[src/rtl/sobel_line_scheduler.sv]
// Frame sequencer for the Sobel datapath: steers raster pixels into three rotating line
// buffers and walks each row column by column with top/mid/bottom selects and pad flags.
module sobel_line_scheduler #(
    parameter int IMAGE_WIDTH_E = 9,
    parameter int IMAGE_HIGHT_E = 9
) (
    input  logic                     clk,
    input  logic                     reset,
    input  logic                     start,
    input  logic                     in_valid,
    output logic                     in_ready,
    output logic                     wr_en,
    output logic [1:0]               wr_buf_sel,
    output logic [IMAGE_WIDTH_E-1:0] wr_addr,
    output logic [1:0]               top_sel,
    output logic [1:0]               mid_sel,
    output logic [1:0]               bot_sel,
    output logic                     pad_top,
    output logic                     pad_bot,
    output logic [IMAGE_WIDTH_E-1:0] col,
    output logic [IMAGE_HIGHT_E-1:0] out_row,
    output logic                     win_valid,
    input  logic                     win_ready,
    output logic                     busy,
    output logic                     frame_done
);

    localparam int W           = IMAGE_WIDTH_E;
    localparam int H           = IMAGE_HIGHT_E;
    localparam int IMAGE_WIDTH = 2 ** IMAGE_WIDTH_E;
    localparam int IMAGE_HIGHT = 2 ** IMAGE_HIGHT_E;

    localparam logic [W-1:0] COL_LAST   = W'(IMAGE_WIDTH - 1);
    localparam logic [H-1:0] ROW_LAST   = H'(IMAGE_HIGHT - 1);
    // row < ROW_LOAD_LIM is the same test as row + 2 <= IMAGE_HIGHT - 1, without overflow.
    localparam logic [H-1:0] ROW_LOAD_LIM = H'(IMAGE_HIGHT - 2);

    typedef enum logic [2:0] {
        IDLE,
        PRIME,
        PROC,
        LOAD,
        DONE
    } state_t;

    state_t         state;
    logic [H-1:0]   row;
    logic [1:0]     row_m3;
    logic           prime_second;
    logic [1:0]     top_buf;
    logic [1:0]     bot_buf;

    function automatic logic [1:0] mod3_inc(input logic [1:0] v);
        return (v == 2'd2) ? 2'd0 : v + 2'd1;
    endfunction

    // row mod 3 is tracked incrementally so no divider is needed for any image height.
    assign bot_buf = mod3_inc(row_m3);
    assign top_buf = mod3_inc(bot_buf);

    always_ff @(posedge clk or posedge reset) begin
        // NOTE: every register here uses <= so all updates see pre-edge values of each other.
        if (reset) begin
            state        <= IDLE;
            row          <= '0;
            row_m3       <= 2'd0;
            col          <= '0;
            wr_addr      <= '0;
            prime_second <= 1'b0;
        end else begin
            case (state)
                IDLE: begin
                    if (start) begin
                        state        <= PRIME;
                        row          <= '0;
                        row_m3       <= 2'd0;
                        col          <= '0;
                        wr_addr      <= '0;
                        prime_second <= 1'b0;
                    end
                end
                PRIME: begin
                    if (in_valid) begin
                        if (wr_addr == COL_LAST) begin
                            wr_addr <= '0;
                            if (prime_second) begin
                                state        <= PROC;
                                prime_second <= 1'b0;
                                col          <= '0;
                                row          <= '0;
                            end else begin
                                prime_second <= 1'b1;
                            end
                        end else begin
                            wr_addr <= wr_addr + W'(1);
                        end
                    end
                end
                PROC: begin
                    if (win_ready) begin
                        if (col == COL_LAST) begin
                            col <= '0;
                            if (row < ROW_LOAD_LIM) begin
                                state <= LOAD;
                            end else if (row != ROW_LAST) begin
                                row    <= row + H'(1);
                                row_m3 <= mod3_inc(row_m3);
                            end else begin
                                state <= DONE;
                            end
                        end else begin
                            col <= col + W'(1);
                        end
                    end
                end
                LOAD: begin
                    if (in_valid) begin
                        if (wr_addr == COL_LAST) begin
                            wr_addr <= '0;
                            state   <= PROC;
                            row     <= row + H'(1);
                            row_m3  <= mod3_inc(row_m3);
                        end else begin
                            wr_addr <= wr_addr + W'(1);
                        end
                    end
                end
                DONE:    state <= IDLE;
                default: state <= IDLE;
            endcase
        end
    end

    // Outputs are pure decodes of registered state; only wr_en looks at a live input.
    assign in_ready   = (state == PRIME) || (state == LOAD);
    assign wr_en      = in_valid & in_ready;
    assign wr_buf_sel = (state == PRIME) ? {1'b0, prime_second} :
                        (state == LOAD)  ? top_buf : 2'd0;
    assign win_valid  = (state == PROC);
    assign top_sel    = win_valid ? top_buf : 2'd0;
    assign mid_sel    = win_valid ? row_m3  : 2'd0;
    assign bot_sel    = win_valid ? bot_buf : 2'd0;
    assign pad_top    = win_valid && (row == '0);
    assign pad_bot    = win_valid && (row == ROW_LAST);
    assign out_row    = row;
    assign busy       = (state != IDLE);
    assign frame_done = (state == DONE);

endmodule

[config.mk]
export PLATFORM = ihp-sg13g2
export DESIGN_NAME = sobel_line_scheduler
export DESIGN_NICKNAME = d
export VERILOG_FILES = /design/src/rtl/sobel_line_scheduler.sv
export SDC_FILE = /design/constraint.sdc
export NUM_CORES = 1
export LEC_CHECK = 0
export ABC_AREA = 1
export BUFFER_PORTS_ARGS = -buffer_cell sg13g2_buf_2
export CAP_MARGIN = 30
export CORE_ASPECT_RATIO = 0.9
export CORE_MARGIN = 20
export CORE_UTILIZATION = 52
export CTS_CLUSTER_DIAMETER = 200
export CTS_CLUSTER_SIZE = 5
export DETAILED_ROUTE_END_ITERATION = 8
export PLACE_DENSITY_LB_ADDON = 0.25
export SYNTH_ARGS = -nofsm -noshare
export SYNTH_HDL_FRONTEND = slang
export SYNTH_SLANG_ARGS = --single-unit
[constraint.sdc]
create_clock -name clk -period 1.76 [get_ports clk]
set_clock_uncertainty 0.15 [all_clocks]
set_input_delay 0.088 -clock clk [delete_from_list [all_inputs] [get_ports clk]]
set_output_delay 0.088 -clock clk [all_outputs]
set_load 0.05 [all_outputs]
==> flow_summary_export.csv, run 1 <==
group,metric,value,unit
status,status,"completed",
floorplan,core_area,6750,sq um
layout,layout_commonest_cell,"nand2_1",
layout,fillers,372,
worst_setup_path,crit_slowest_cell,"dfrbpq_1",
worst_setup_path,worstPathCellList,"nor2_2 > nand3_1 > nand3_1 > nor2b_1 > nor2b_2 > nand2_2 > inv_4 > buf_1 > a21oi_1 > nand2b_1",
global_routing,grt_start_max_net_pins,9,
floorplan,rows,20,
drt,drtAntennaViolNets,0,
drt,wl_metal2,3.82,mm
worst_setup_path,critPathKind,"register to register",
drt,wl_metal3,3.53,mm
place,port_buffers,46,
layout,area_delta_synth_final,17.9,%
logic_synthesis,synth_cell_types,25,
sta,relSlewSlack,90.9,%
logic_synthesis,synth.ff_latch_count,33,
worst_setup_path,crit_buf_inv,2,
cts,cts-resized-gates,0,
floorplan,io_pins,47,
drt,wl_per_cell,20.4,um
layout,nets,363,
worst_hold_path,min_path_cells,5,
worst_setup_path,crit_family,"simple AND/OR/NAND/NOR gates",
layout,most-common-layout-cells,"nand2_1, inv_1, buf_2",
worst_setup_path,cp_common_cell,"nand3_1",
floorplan,initial_utilization,56.0,%
drt,drt-pass1-iter-count,4,
floorplan,well_tap_count,0,
layout,fin_util,66.0,%
drt,viasPerCell,5.59,
worst_setup_path,cp.depth,10,
sta,hold_viol,0,
worst_setup_path,startpoint_type,"register",
logic_synthesis,syn-num-nets,293,
sta,fin_crit_sh,90.1,%
layout,multi_input_area,1840,sq um
worst_setup_path,worst-path-max-fanout,7,
logic_synthesis,synth_flop_cell,"dfrbpq_1",
power_and_ir_drop,max-vdd-ir-drop,12.3,mV
logic_synthesis,syn_area,3780,sq um
worst_hold_path,hp-class,"primary input to register",
cts,cts_tree,"done",
job,cap_violations,0,
drt,drc,0,
logic_synthesis,syn_inst,288,
global_routing,grt_pass1_vias,2078,
logic_synthesis,ys_warn_count,1,
cts,clk_pin_slew,40,ps
cts,cts.sinks,33,
drt,vias,2029,
logic_synthesis,synth_seq_area_share,42.8,%
floorplan,die-area,15700,sq um
sta,rsz0062_at_grt,"no",
global_routing,antenna_found_initial,0,
cts,cts_inserted_buffers,9,
floorplan,die_w,130,um
cts,clk_latency,230,ps
sta,setup_violations,0,
power_and_ir_drop,p_leak,159,nW
global_routing,grt_pass1_wl,12.0,mm
floorplan,die_h,121,um
worst_setup_path,critPathArrivalTime,1540,ps
sta,fin_crit,1590,ps
logic_synthesis,avgSynthCellArea,13.1,sq um
layout,antennaDiodeCount,0,
global_routing,overflow,0,
sta,tns,0,ps
cts,cts-root-buf,"buf_4",
layout,register_area,1620,sq um
global_routing,grt_usage,6.87,%
layout,drive_gt1_share,25.9,%
sta,slew_violations,0,
cts,htreeDepth,3,
worst_setup_path,critPathMaxStageDelay,260,ps
place,gp_congestion,0.530,
power_and_ir_drop,power_density,664,nW/um^2
place,dpl.hpwl,5.93,mm
sta,worst_pin_slew,229,ps
drt,wl,7.41,mm
sta,fmax,631,MHz
worst_setup_path,cp-end-kind,"register",
worst_setup_path,r2r_cells,10,
sta,drv_fanout,0,
drt,first_iter_violations,74,
drt,metal4_length,61,um
worst_setup_path,worstPathRequired,1720,ps
cts,clockBufferDepth,2,
[worst min-delay path, cell delays in order]
cell and delay [ps]:
buf_2 70, nand2_1 50, inv_2 50, nor2_1 60, a21oi_1 40
[Yosys cell counts (2+ instances only)]
library cell   n  area, sq um
nand2_1       58          421
nor2_2         9         98.0
nand2b_1       6         54.4
buf_1          3         21.8
nand3_1       23          209
nand2_2       12          131
a22oi_1        3         32.5
a21oi_1       10         90.7
o21ai_1        7         63.5
nor2b_2        2         25.4
nor3_1        22          200
inv_1         40          218
nor3_2         6         98.0
nor2_1        25          181
dfrbpq_1      33         1620
nor2b_1        4         36.3
nand3b_1       3         38.1
inv_4          3         32.7
nor4_1         2         21.8
nand4_1       10          109
inv_2          3         21.8
[per-stage QoR]
step                power [mW]  setup slack, ps  instances  hold WS [ps]  area, sq um
finish                    2.96              174        363          10.4         4460
global route              3.13             37.3        363          16.9         4460
CTS                       2.97              170        363          4.11         4460
detailed placement        2.58              219        346           148         4270
global placement          2.56              242        346           139         4270
floorplan                 2.26             59.2        288           127         3780
[kinds of logic (layout without fill, tap and decap cells)]
kind of cell | after synthesis | in the layout | share of synthesized area [%]
simple gates | 182 | 182 | 42.9
buf+inv | 51 | 126 | 8.64
flops | 33 | 33 | 42.8
compound gates | 22 | 22 | 5.66
[power breakdown]
group | total, mW | switching [mW] | internal (mW)
clock network | 0.387 | 0.188 | 0.199
logic | 1.28 | 0.885 | 0.391
registers | 1.30 | 0.0994 | 1.20
total | 2.96 | 1.17 | 1.79
[registers in the layout, indices dropped and copies added, names as in the netlist]
| signal | cells |
|---|---|
| row_m3 | 2 |
| state | 3 |
| wr_addr | 9 |
| prime_second | 1 |
| col | 9 |
| out_row | 9 |
[routing by layer]
layer,vias to the layer above,GRT usage [%],share of wire (%)
Metal5,-,0,0
Metal4,0,0,0.82
Metal2,917,17.3,52
Metal1,1098,-,-
Metal3,14,11.1,48
[cell type report]
type                       instances  area share (%)
clock inverter                     7           0.855
inverter                          46            6.11
clock buffer                       9            2.93
timing repair buffer              64            12.5
sequential                        33            36.4
multi-input combinational        204            41.2
[what timing repair did]
action / 4_1_cts / 5_1_grt
setup endpoints to repair: 0 / 0
endpoints found under the hold margin: 2 / 0
hold buffers: 1 / 0
setup buffers: 0 / 0
[path summary, 6_finish.rpt]
kind / from / to / slack [ps]
min in group asynchronous: reset / wr_addr[5] / 330
worst max-delay path: state[1] / col[5] / 170
worst max register to register: state[1] / col[5] / 170
worst min-delay path: in_valid / wr_addr[0] / 10
worst min register to register: out_row[8] / out_row[8] / 160
max in group asynchronous: reset / col[6] / 590
(Power assumes the default switching activity.)
==> run 2, diff against run 1 <==
--- a/config.mk
+++ b/config.mk
@@ -5,12 +5,12 @@
 export SDC_FILE = /design/constraint.sdc
 export NUM_CORES = 1
 export LEC_CHECK = 0
-export ABC_AREA = 1
 export BUFFER_PORTS_ARGS = -buffer_cell sg13g2_buf_2
 export CAP_MARGIN = 30
 export CORE_ASPECT_RATIO = 0.9
 export CORE_MARGIN = 20
 export CORE_UTILIZATION = 52
+export CTS_BUF_LIST = sg13g2_buf_16
 export CTS_CLUSTER_DIAMETER = 200
 export CTS_CLUSTER_SIZE = 5
 export DETAILED_ROUTE_END_ITERATION = 8
==> run 2 against run 1 <==
Against the previous run:
- global-route usage is 0.66 points higher
- routed wire length rose by 12%
- combinational power hardly changed
- final area grew 7.9%
- first-iteration DRC count grew 100%
- critical path type unchanged
- critical endpoint is now out_row[7]
- largest power group unchanged
==> flow_summary_export.csv, run 2 <==
group,metric,value,unit
drt,drt-pass1-iter-count,4,
global_routing,grt_pass1_vias,2062,
sta,drv_fanout,0,
floorplan,rows,21,
worst_setup_path,crit_end,"out_row[7]",
worst_setup_path,worstPathRequired,1650,ps
power_and_ir_drop,p_leak,179,nW
job,cap_violations,0,
floorplan,initial_utilization,54.1,%
cts,clockBufferDepth,2,
floorplan,well_tap_count,0,
drt,first_iter_violations,150,
sta,rsz0062_at_grt,"no",
cts,cts_inserted_buffers,9,
worst_setup_path,r2r_cells,6,
sta,relSlewSlack,89.3,%
sta,tns,0,ps
worst_setup_path,crit_start,"wr_addr[0]",
logic_synthesis,synth_cell_types,30,
place,gp_congestion,0.502,
floorplan,die_h,122,um
floorplan,io_pins,47,
logic_synthesis,ys_warn_count,1,
layout,drive_gt1_share,18.1,%
cts,hold_buffers,0,
sta,worst_pin_slew,269,ps
place,dp.cells,316,
worst_setup_path,critPathArrivalTime,1540,ps
drt,viasPerCell,6.25,
global_routing,antenna_found_initial,0,
logic_synthesis,avgSynthCellArea,15.1,sq um
cts,cts.sinks,33,
layout,nets,332,
logic_synthesis,syn-num-nets,263,
place,port_buffers,46,
worst_setup_path,r2r_slack,110,ps
sta,worst_slack,111,ps
drt,drc,0,
floorplan,core_area,7200,sq um
global_routing,grt_usage,7.53,%
logic_synthesis,syn_inst,258,
drt,drtAntennaViolNets,0,
worst_setup_path,startpoint_type,"register",
worst_setup_path,crit_slowest_cell,"dfrbpq_1",
sta,fmax,606,MHz
sta,fin_crit_sh,93.7,%
cts,clk_pin_slew,20,ps
cts,clk_latency,160,ps
global_routing,grt_start_max_net_pins,9,
logic_synthesis,yosys-top-cells-area,"dfrbpq_1, mux2_1, nand4_1",
worst_setup_path,cp.depth,6,
logic_synthesis,synth.largest_area_cell,"dfrbpq_1",
layout,most-common-layout-cells,"buf_2, dfrbpq_1, inv_1, buf_1, nor2_1",
sta,hold_ws,61.9,ps
status,status,"completed",
drt,wl,8.32,mm
worst_setup_path,crit_buf_inv,1,
logic_synthesis,synth.ff_latch_count,33,
layout,area_delta_synth_final,23.4,%
cts,cts_tree,"done",
worst_hold_path,hp-class,"primary input to async pin",
worst_setup_path,cp-end-kind,"register",
place,dp_worst_setup_slack,136,ps
logic_synthesis,yosysMostFrequentCell,"dfrbpq_1",
floorplan,die-area,16000,sq um
worst_setup_path,critPathMaxStageDelay,240,ps
layout,layout_commonest_cell,"buf_2",
place,dpl.hpwl,6.38,mm
place,post_dp_cell_area,4360,sq um
layout,antennaDiodeCount,0,
power_and_ir_drop,max-vdd-ir-drop,4.87,mV
floorplan,die_w,131,um
worst_setup_path,worstPathCellList,"nand4_1 > or3_1 > a221oi_1 > buf_1 > and4_1 > a21o_1",
worst_setup_path,timing.rr.start,"wr_addr[0]",
global_routing,overflow,0,
layout,fillers,369,
sta,slew_violations,0,
layout,design_area,4810,sq um
sta,hold_viol,0,
cts,cts-root-buf,"buf_16",
worst_setup_path,rr_endpoint,"out_row[7]",
layout,fin_cells,332,
global_routing,grt_pass1_wl,13.4,mm
power_and_ir_drop,power,3.66,mW
power_and_ir_drop,power_density,761,nW/um^2
logic_synthesis,syn_area,3900,sq um
sta,fin_crit,1650,ps
worst_setup_path,critPathKind,"register to register",
layout,fin_util,66.8,%
cts,htreeDepth,3,
drt,vias,2074,
logic_synthesis,synth.top_cell.area_share,41.5,%
logic_synthesis,synth_flop_cell,"dfrbpq_1",
worst_setup_path,worst-path-max-fanout,8,
sta,setup_violations,0,
logic_synthesis,synthTopCellsByCount,"dfrbpq_1, nor2_1, inv_1",
logic_synthesis,synth_seq_area_share,41.5,%
drt,wl_per_cell,25.1,um
worst_setup_path,crit_family,"simple AND/OR/NAND/NOR gates",
[run 2: changes by cell type in the layout (fill, tap and decap cells not counted), moves of 10 or more]
cell / change
buf_1: +10
mux2_1: +11
a21o_1: +10
nor3_1: -12
and2_1: +13
nand2_2: -12
inv_1: -20
nand2_1: -44
nand3_1: -13
and4_1: +11
[run 2: per-layer routing]
metal / track usage, % / wire length (um) / share of wire (%)
Metal3: 11.4 / 3530 / 42
Metal5: 0 / 0 / 0
Metal2: 20.1 / 4580 / 55
Metal4: 0 / 219 / 2.6
[run 2: repair_timing]
action | in CTS | in global routing
setup buffers | 0 | 0
resized for setup | 0 | 1
setup endpoints to repair | 0 | 2
[run 2: how the worst min path moves through the flow]
| stage | startpoint | to | slack (ps) | depth (start not counted) |
|---|---|---|---|---|
| 6_report | reset | wr_addr[2] | 60 | 2 |
| 5_1_grt | reset | wr_addr[2] | 80 | 2 |
| 4_1_cts | start | prime_second | 40 | 4 |
| 3_5_place_dp | col[5] | col[5] | 170 | 2 |
| 3_3_place_gp | col[5] | col[5] | 160 | 2 |
| 2_1_floorplan | start | wr_addr[0] | 110 | 3 |
[run 2: layout make-up]
| class | count | area (sq um) | share of cell area [%] |
|---|---|---|---|
| inverters | 20 | 109 | 2.26 |
| flip-flops and latches | 33 | 1620 | 33.6 |
| clock buffers | 9 | 408 | 8.49 |
| repair buffers | 76 | 640 | 13.3 |
| multi-input cells | 187 | 2000 | 41.5 |
| clock inverters | 7 | 38.1 | 0.792 |
[run 2: power by group]
group / switching [mW] / total, mW / internal (mW)
Clock: 0.286 / 1.04 / 0.753
Sequential: 0.129 / 1.36 / 1.24
Combinational: 0.860 / 1.26 / 0.395
[run 2: cell families (layout without fill, tap and decap cells)]
kind of cell / Yosys count / count (layout) / synth area share [%]
simple gates: 129 / 129 / 32.5
mux: 11 / 11 / 5.12
buf+inv: 38 / 112 / 7.50
flops: 33 / 33 / 41.5
xor+xnor: 5 / 5 / 1.86
compound gates: 42 / 42 / 11.5
==> run 3, diff against run 2 <==
--- a/config.mk
+++ b/config.mk
@@ -9,7 +9,7 @@
 export CAP_MARGIN = 30
 export CORE_ASPECT_RATIO = 0.9
 export CORE_MARGIN = 20
-export CORE_UTILIZATION = 52
+export CORE_UTILIZATION = 40
 export CTS_BUF_LIST = sg13g2_buf_16
 export CTS_CLUSTER_DIAMETER = 200
 export CTS_CLUSTER_SIZE = 5
==> constraint.sdc (replaced) <==
create_clock -name clk -period 2.1 [get_ports clk]
set_clock_uncertainty 0.15 [all_clocks]
set_input_delay 0.105 -clock clk [delete_from_list [all_inputs] [get_ports clk]]
set_output_delay 0.105 -clock clk [all_outputs]
set_load 0.05 [all_outputs]
==> run 3 against run 2 <==
Against the previous run:
- final area shrank 1.7%
- core utilization shrank 17 points
- via count shrank 3.2%
- worst hold slack gained 24 ps
- sequential share of layout area grew 0.59 points
- non-clock buffer count shrank 10
- count of clock-buffer cells in the layout is the same
- cell count shrank 3.0%
- global-route usage shrank 1.4 points
- register-to-register slack gained 300 ps
- clock power shrank 17%
- die area grew 20%
- highest routed layer is now Metal5
==> flow_summary_export.csv, run 3 (same netlist as run 2, synthesis figures left out) <==
group,metric,value,unit
status,status,"completed",
drt,vias,2008,
global_routing,grt_pass1_vias,2070,
floorplan,die_h,134,um
sta,fin_crit,1690,ps
floorplan,initial_utilization,41.4,%
drt,metal4_length,127,um
drt,first_iter_violations,107,
global_routing,grt_usage,6.10,%
sta,drv_fanout,0,
cts,cts.sinks,33,
cts,cts_tree,"done",
drt,wl,8.28,mm
drt,wl_per_cell,25.7,um
worst_hold_path,hp-class,"primary input to register",
worst_setup_path,worstPathRequired,1990,ps
floorplan,rows,24,
global_routing,grt_start_max_net_pins,9,
worst_setup_path,critPathKind,"register to register",
cts,clk_pin_slew,20,ps
drt,viasPerCell,6.24,
drt,drc,0,
power_and_ir_drop,max-vdd-ir-drop,4.84,mV
layout,fillers,583,
power_and_ir_drop,pwr-share-clk,28.5,%
place,post_dp_cell_area,4280,sq um
job,cap_violations,0,
worst_setup_path,critPathMaxStageDelay,320,ps
sta,hold_viol,0,
power_and_ir_drop,power_density,644,nW/um^2
place,gp_congestion,0.498,
sta,fin_crit_sh,80.4,%
layout,drive_gt1_share,17.7,%
sta,worst_pin_slew,479,ps
power_and_ir_drop,p_comb_share,33.9,%
layout,register_area,1620,sq um
layout,multi_input_area,1990,sq um
worst_setup_path,cp-end-kind,"register",
drt,drtAntennaViolNets,0,
worst_setup_path,startpoint_type,"register",
cts,cts_inserted_buffers,9,
global_routing,grt_pass1_wl,13.1,mm
floorplan,die_w,144,um
layout,fin_cells,322,
floorplan,die-area,19300,sq um
cts,cts-resized-gates,0,
sta,setup_violations,0,
global_routing,overflow,0,
worst_setup_path,critPathArrivalTime,1580,ps
power_and_ir_drop,p_sw,1.06,mW
place,dp.cells,306,
power_and_ir_drop,power_frac_seq,37.7,%
floorplan,well_tap_count,0,
sta,tns,0,ps
worst_setup_path,worstPathCellList,"nand4_1 > or3_1 > a221oi_1 > buf_1 > o21ai_1 > mux2_1",
layout,layout_commonest_cell,"buf_2",
sta,hold_ws,85.8,ps
cts,htreeDepth,3,
place,dpl.hpwl,6.34,mm
place,port_buffers,46,
cts,clk_latency,160,ps
floorplan,io_pins,47,
worst_setup_path,worst-path-max-fanout,7,
drt,wl_metal3,3.81,mm
layout,area_delta_synth_final,21.2,%
sta,relSlewSlack,80.9,%
global_routing,antenna_found_initial,0,
power_and_ir_drop,switching_share,34.8,%
layout,fin_util,50.2,%
sta,rsz0062_at_grt,"no",
sta,fmax,592,MHz
sta,slew_violations,0,
power_and_ir_drop,internal-power,1.99,mW
layout,design_area,4720,sq um
cts,postCtsSetupRepairBufs,0,
cts,hold_buffers,0,
cts,cts-root-buf,"buf_16",
cts,clockBufferDepth,2,
worst_setup_path,crit_slowest_cell,"a221oi_1",
worst_setup_path,r2r_slack,410,ps
floorplan,core_area,9410,sq um
layout,nets,322,
layout,antennaDiodeCount,0,
power_and_ir_drop,p_leak,315,nW
layout,most-common-layout-cells,"buf_2, dfrbpq_1, inv_1",
drt,wl_metal2,4.34,mm
drt,drt-pass1-iter-count,4,
==> run 3: cell type report <==
| class | instances | share of cell area, % |
|---|---|---|
| multi-input combinational | 187 | 42.1 |
| sequential | 33 | 34.2 |
| inverter | 20 | 2.30 |
| timing repair buffer | 66 | 11.9 |
| clock buffer | 9 | 8.64 |
| clock inverter | 7 | 0.806 |
==> run 3: final timing paths <==
check | start | to | depth (start not counted)
max | wr_addr[0] | col[4] | 6
max reg2reg | wr_addr[0] | col[4] | 6
max in group asynchronous | reset | col[5] | 4
min reg2reg | col[5] | col[5] | 2
min in group asynchronous | reset | state[0] | 2
min | start | wr_addr[0] | 4
==> run 3: metal layers <==
layer	global-route usage, %	part of all wire, %	vias up
Metal1	-	-	1068
Metal2	15.3	52	909
Metal3	9.83	46	29
Metal4	0	1.5	2
Metal5	0	0.060	-
==> run 3: power groups by stage <==
stage                     clock network, mW  registers (mW)  logic [mW]
after CTS                             0.881            1.15        1.04
final                                 0.866            1.15        1.03
after global routing                  0.908            1.17        1.11
after global placement                    0            1.15        1.03
after floorplan                           0            1.31       0.611
after detailed placement                  0            1.15        1.04
==> run 3: through the flow <==
stage | power, mW | setup WS (ps)
2_1_floorplan | 1.92 | 307
3_3_place_gp | 2.18 | 432
3_5_place_dp | 2.19 | 419
4_1_cts | 3.07 | 397
5_1_grt | 3.19 | 268
6_report | 3.04 | 412
==> run 3: critical path, delay by kind of cell (launching register included) <==
kind	cells	cell delay, ps
muxes	1	130
DFF	1	230
AOI/OAI and AO/OA	2	400
and+or+nand+nor	2	450
buffers and inverters	1	210
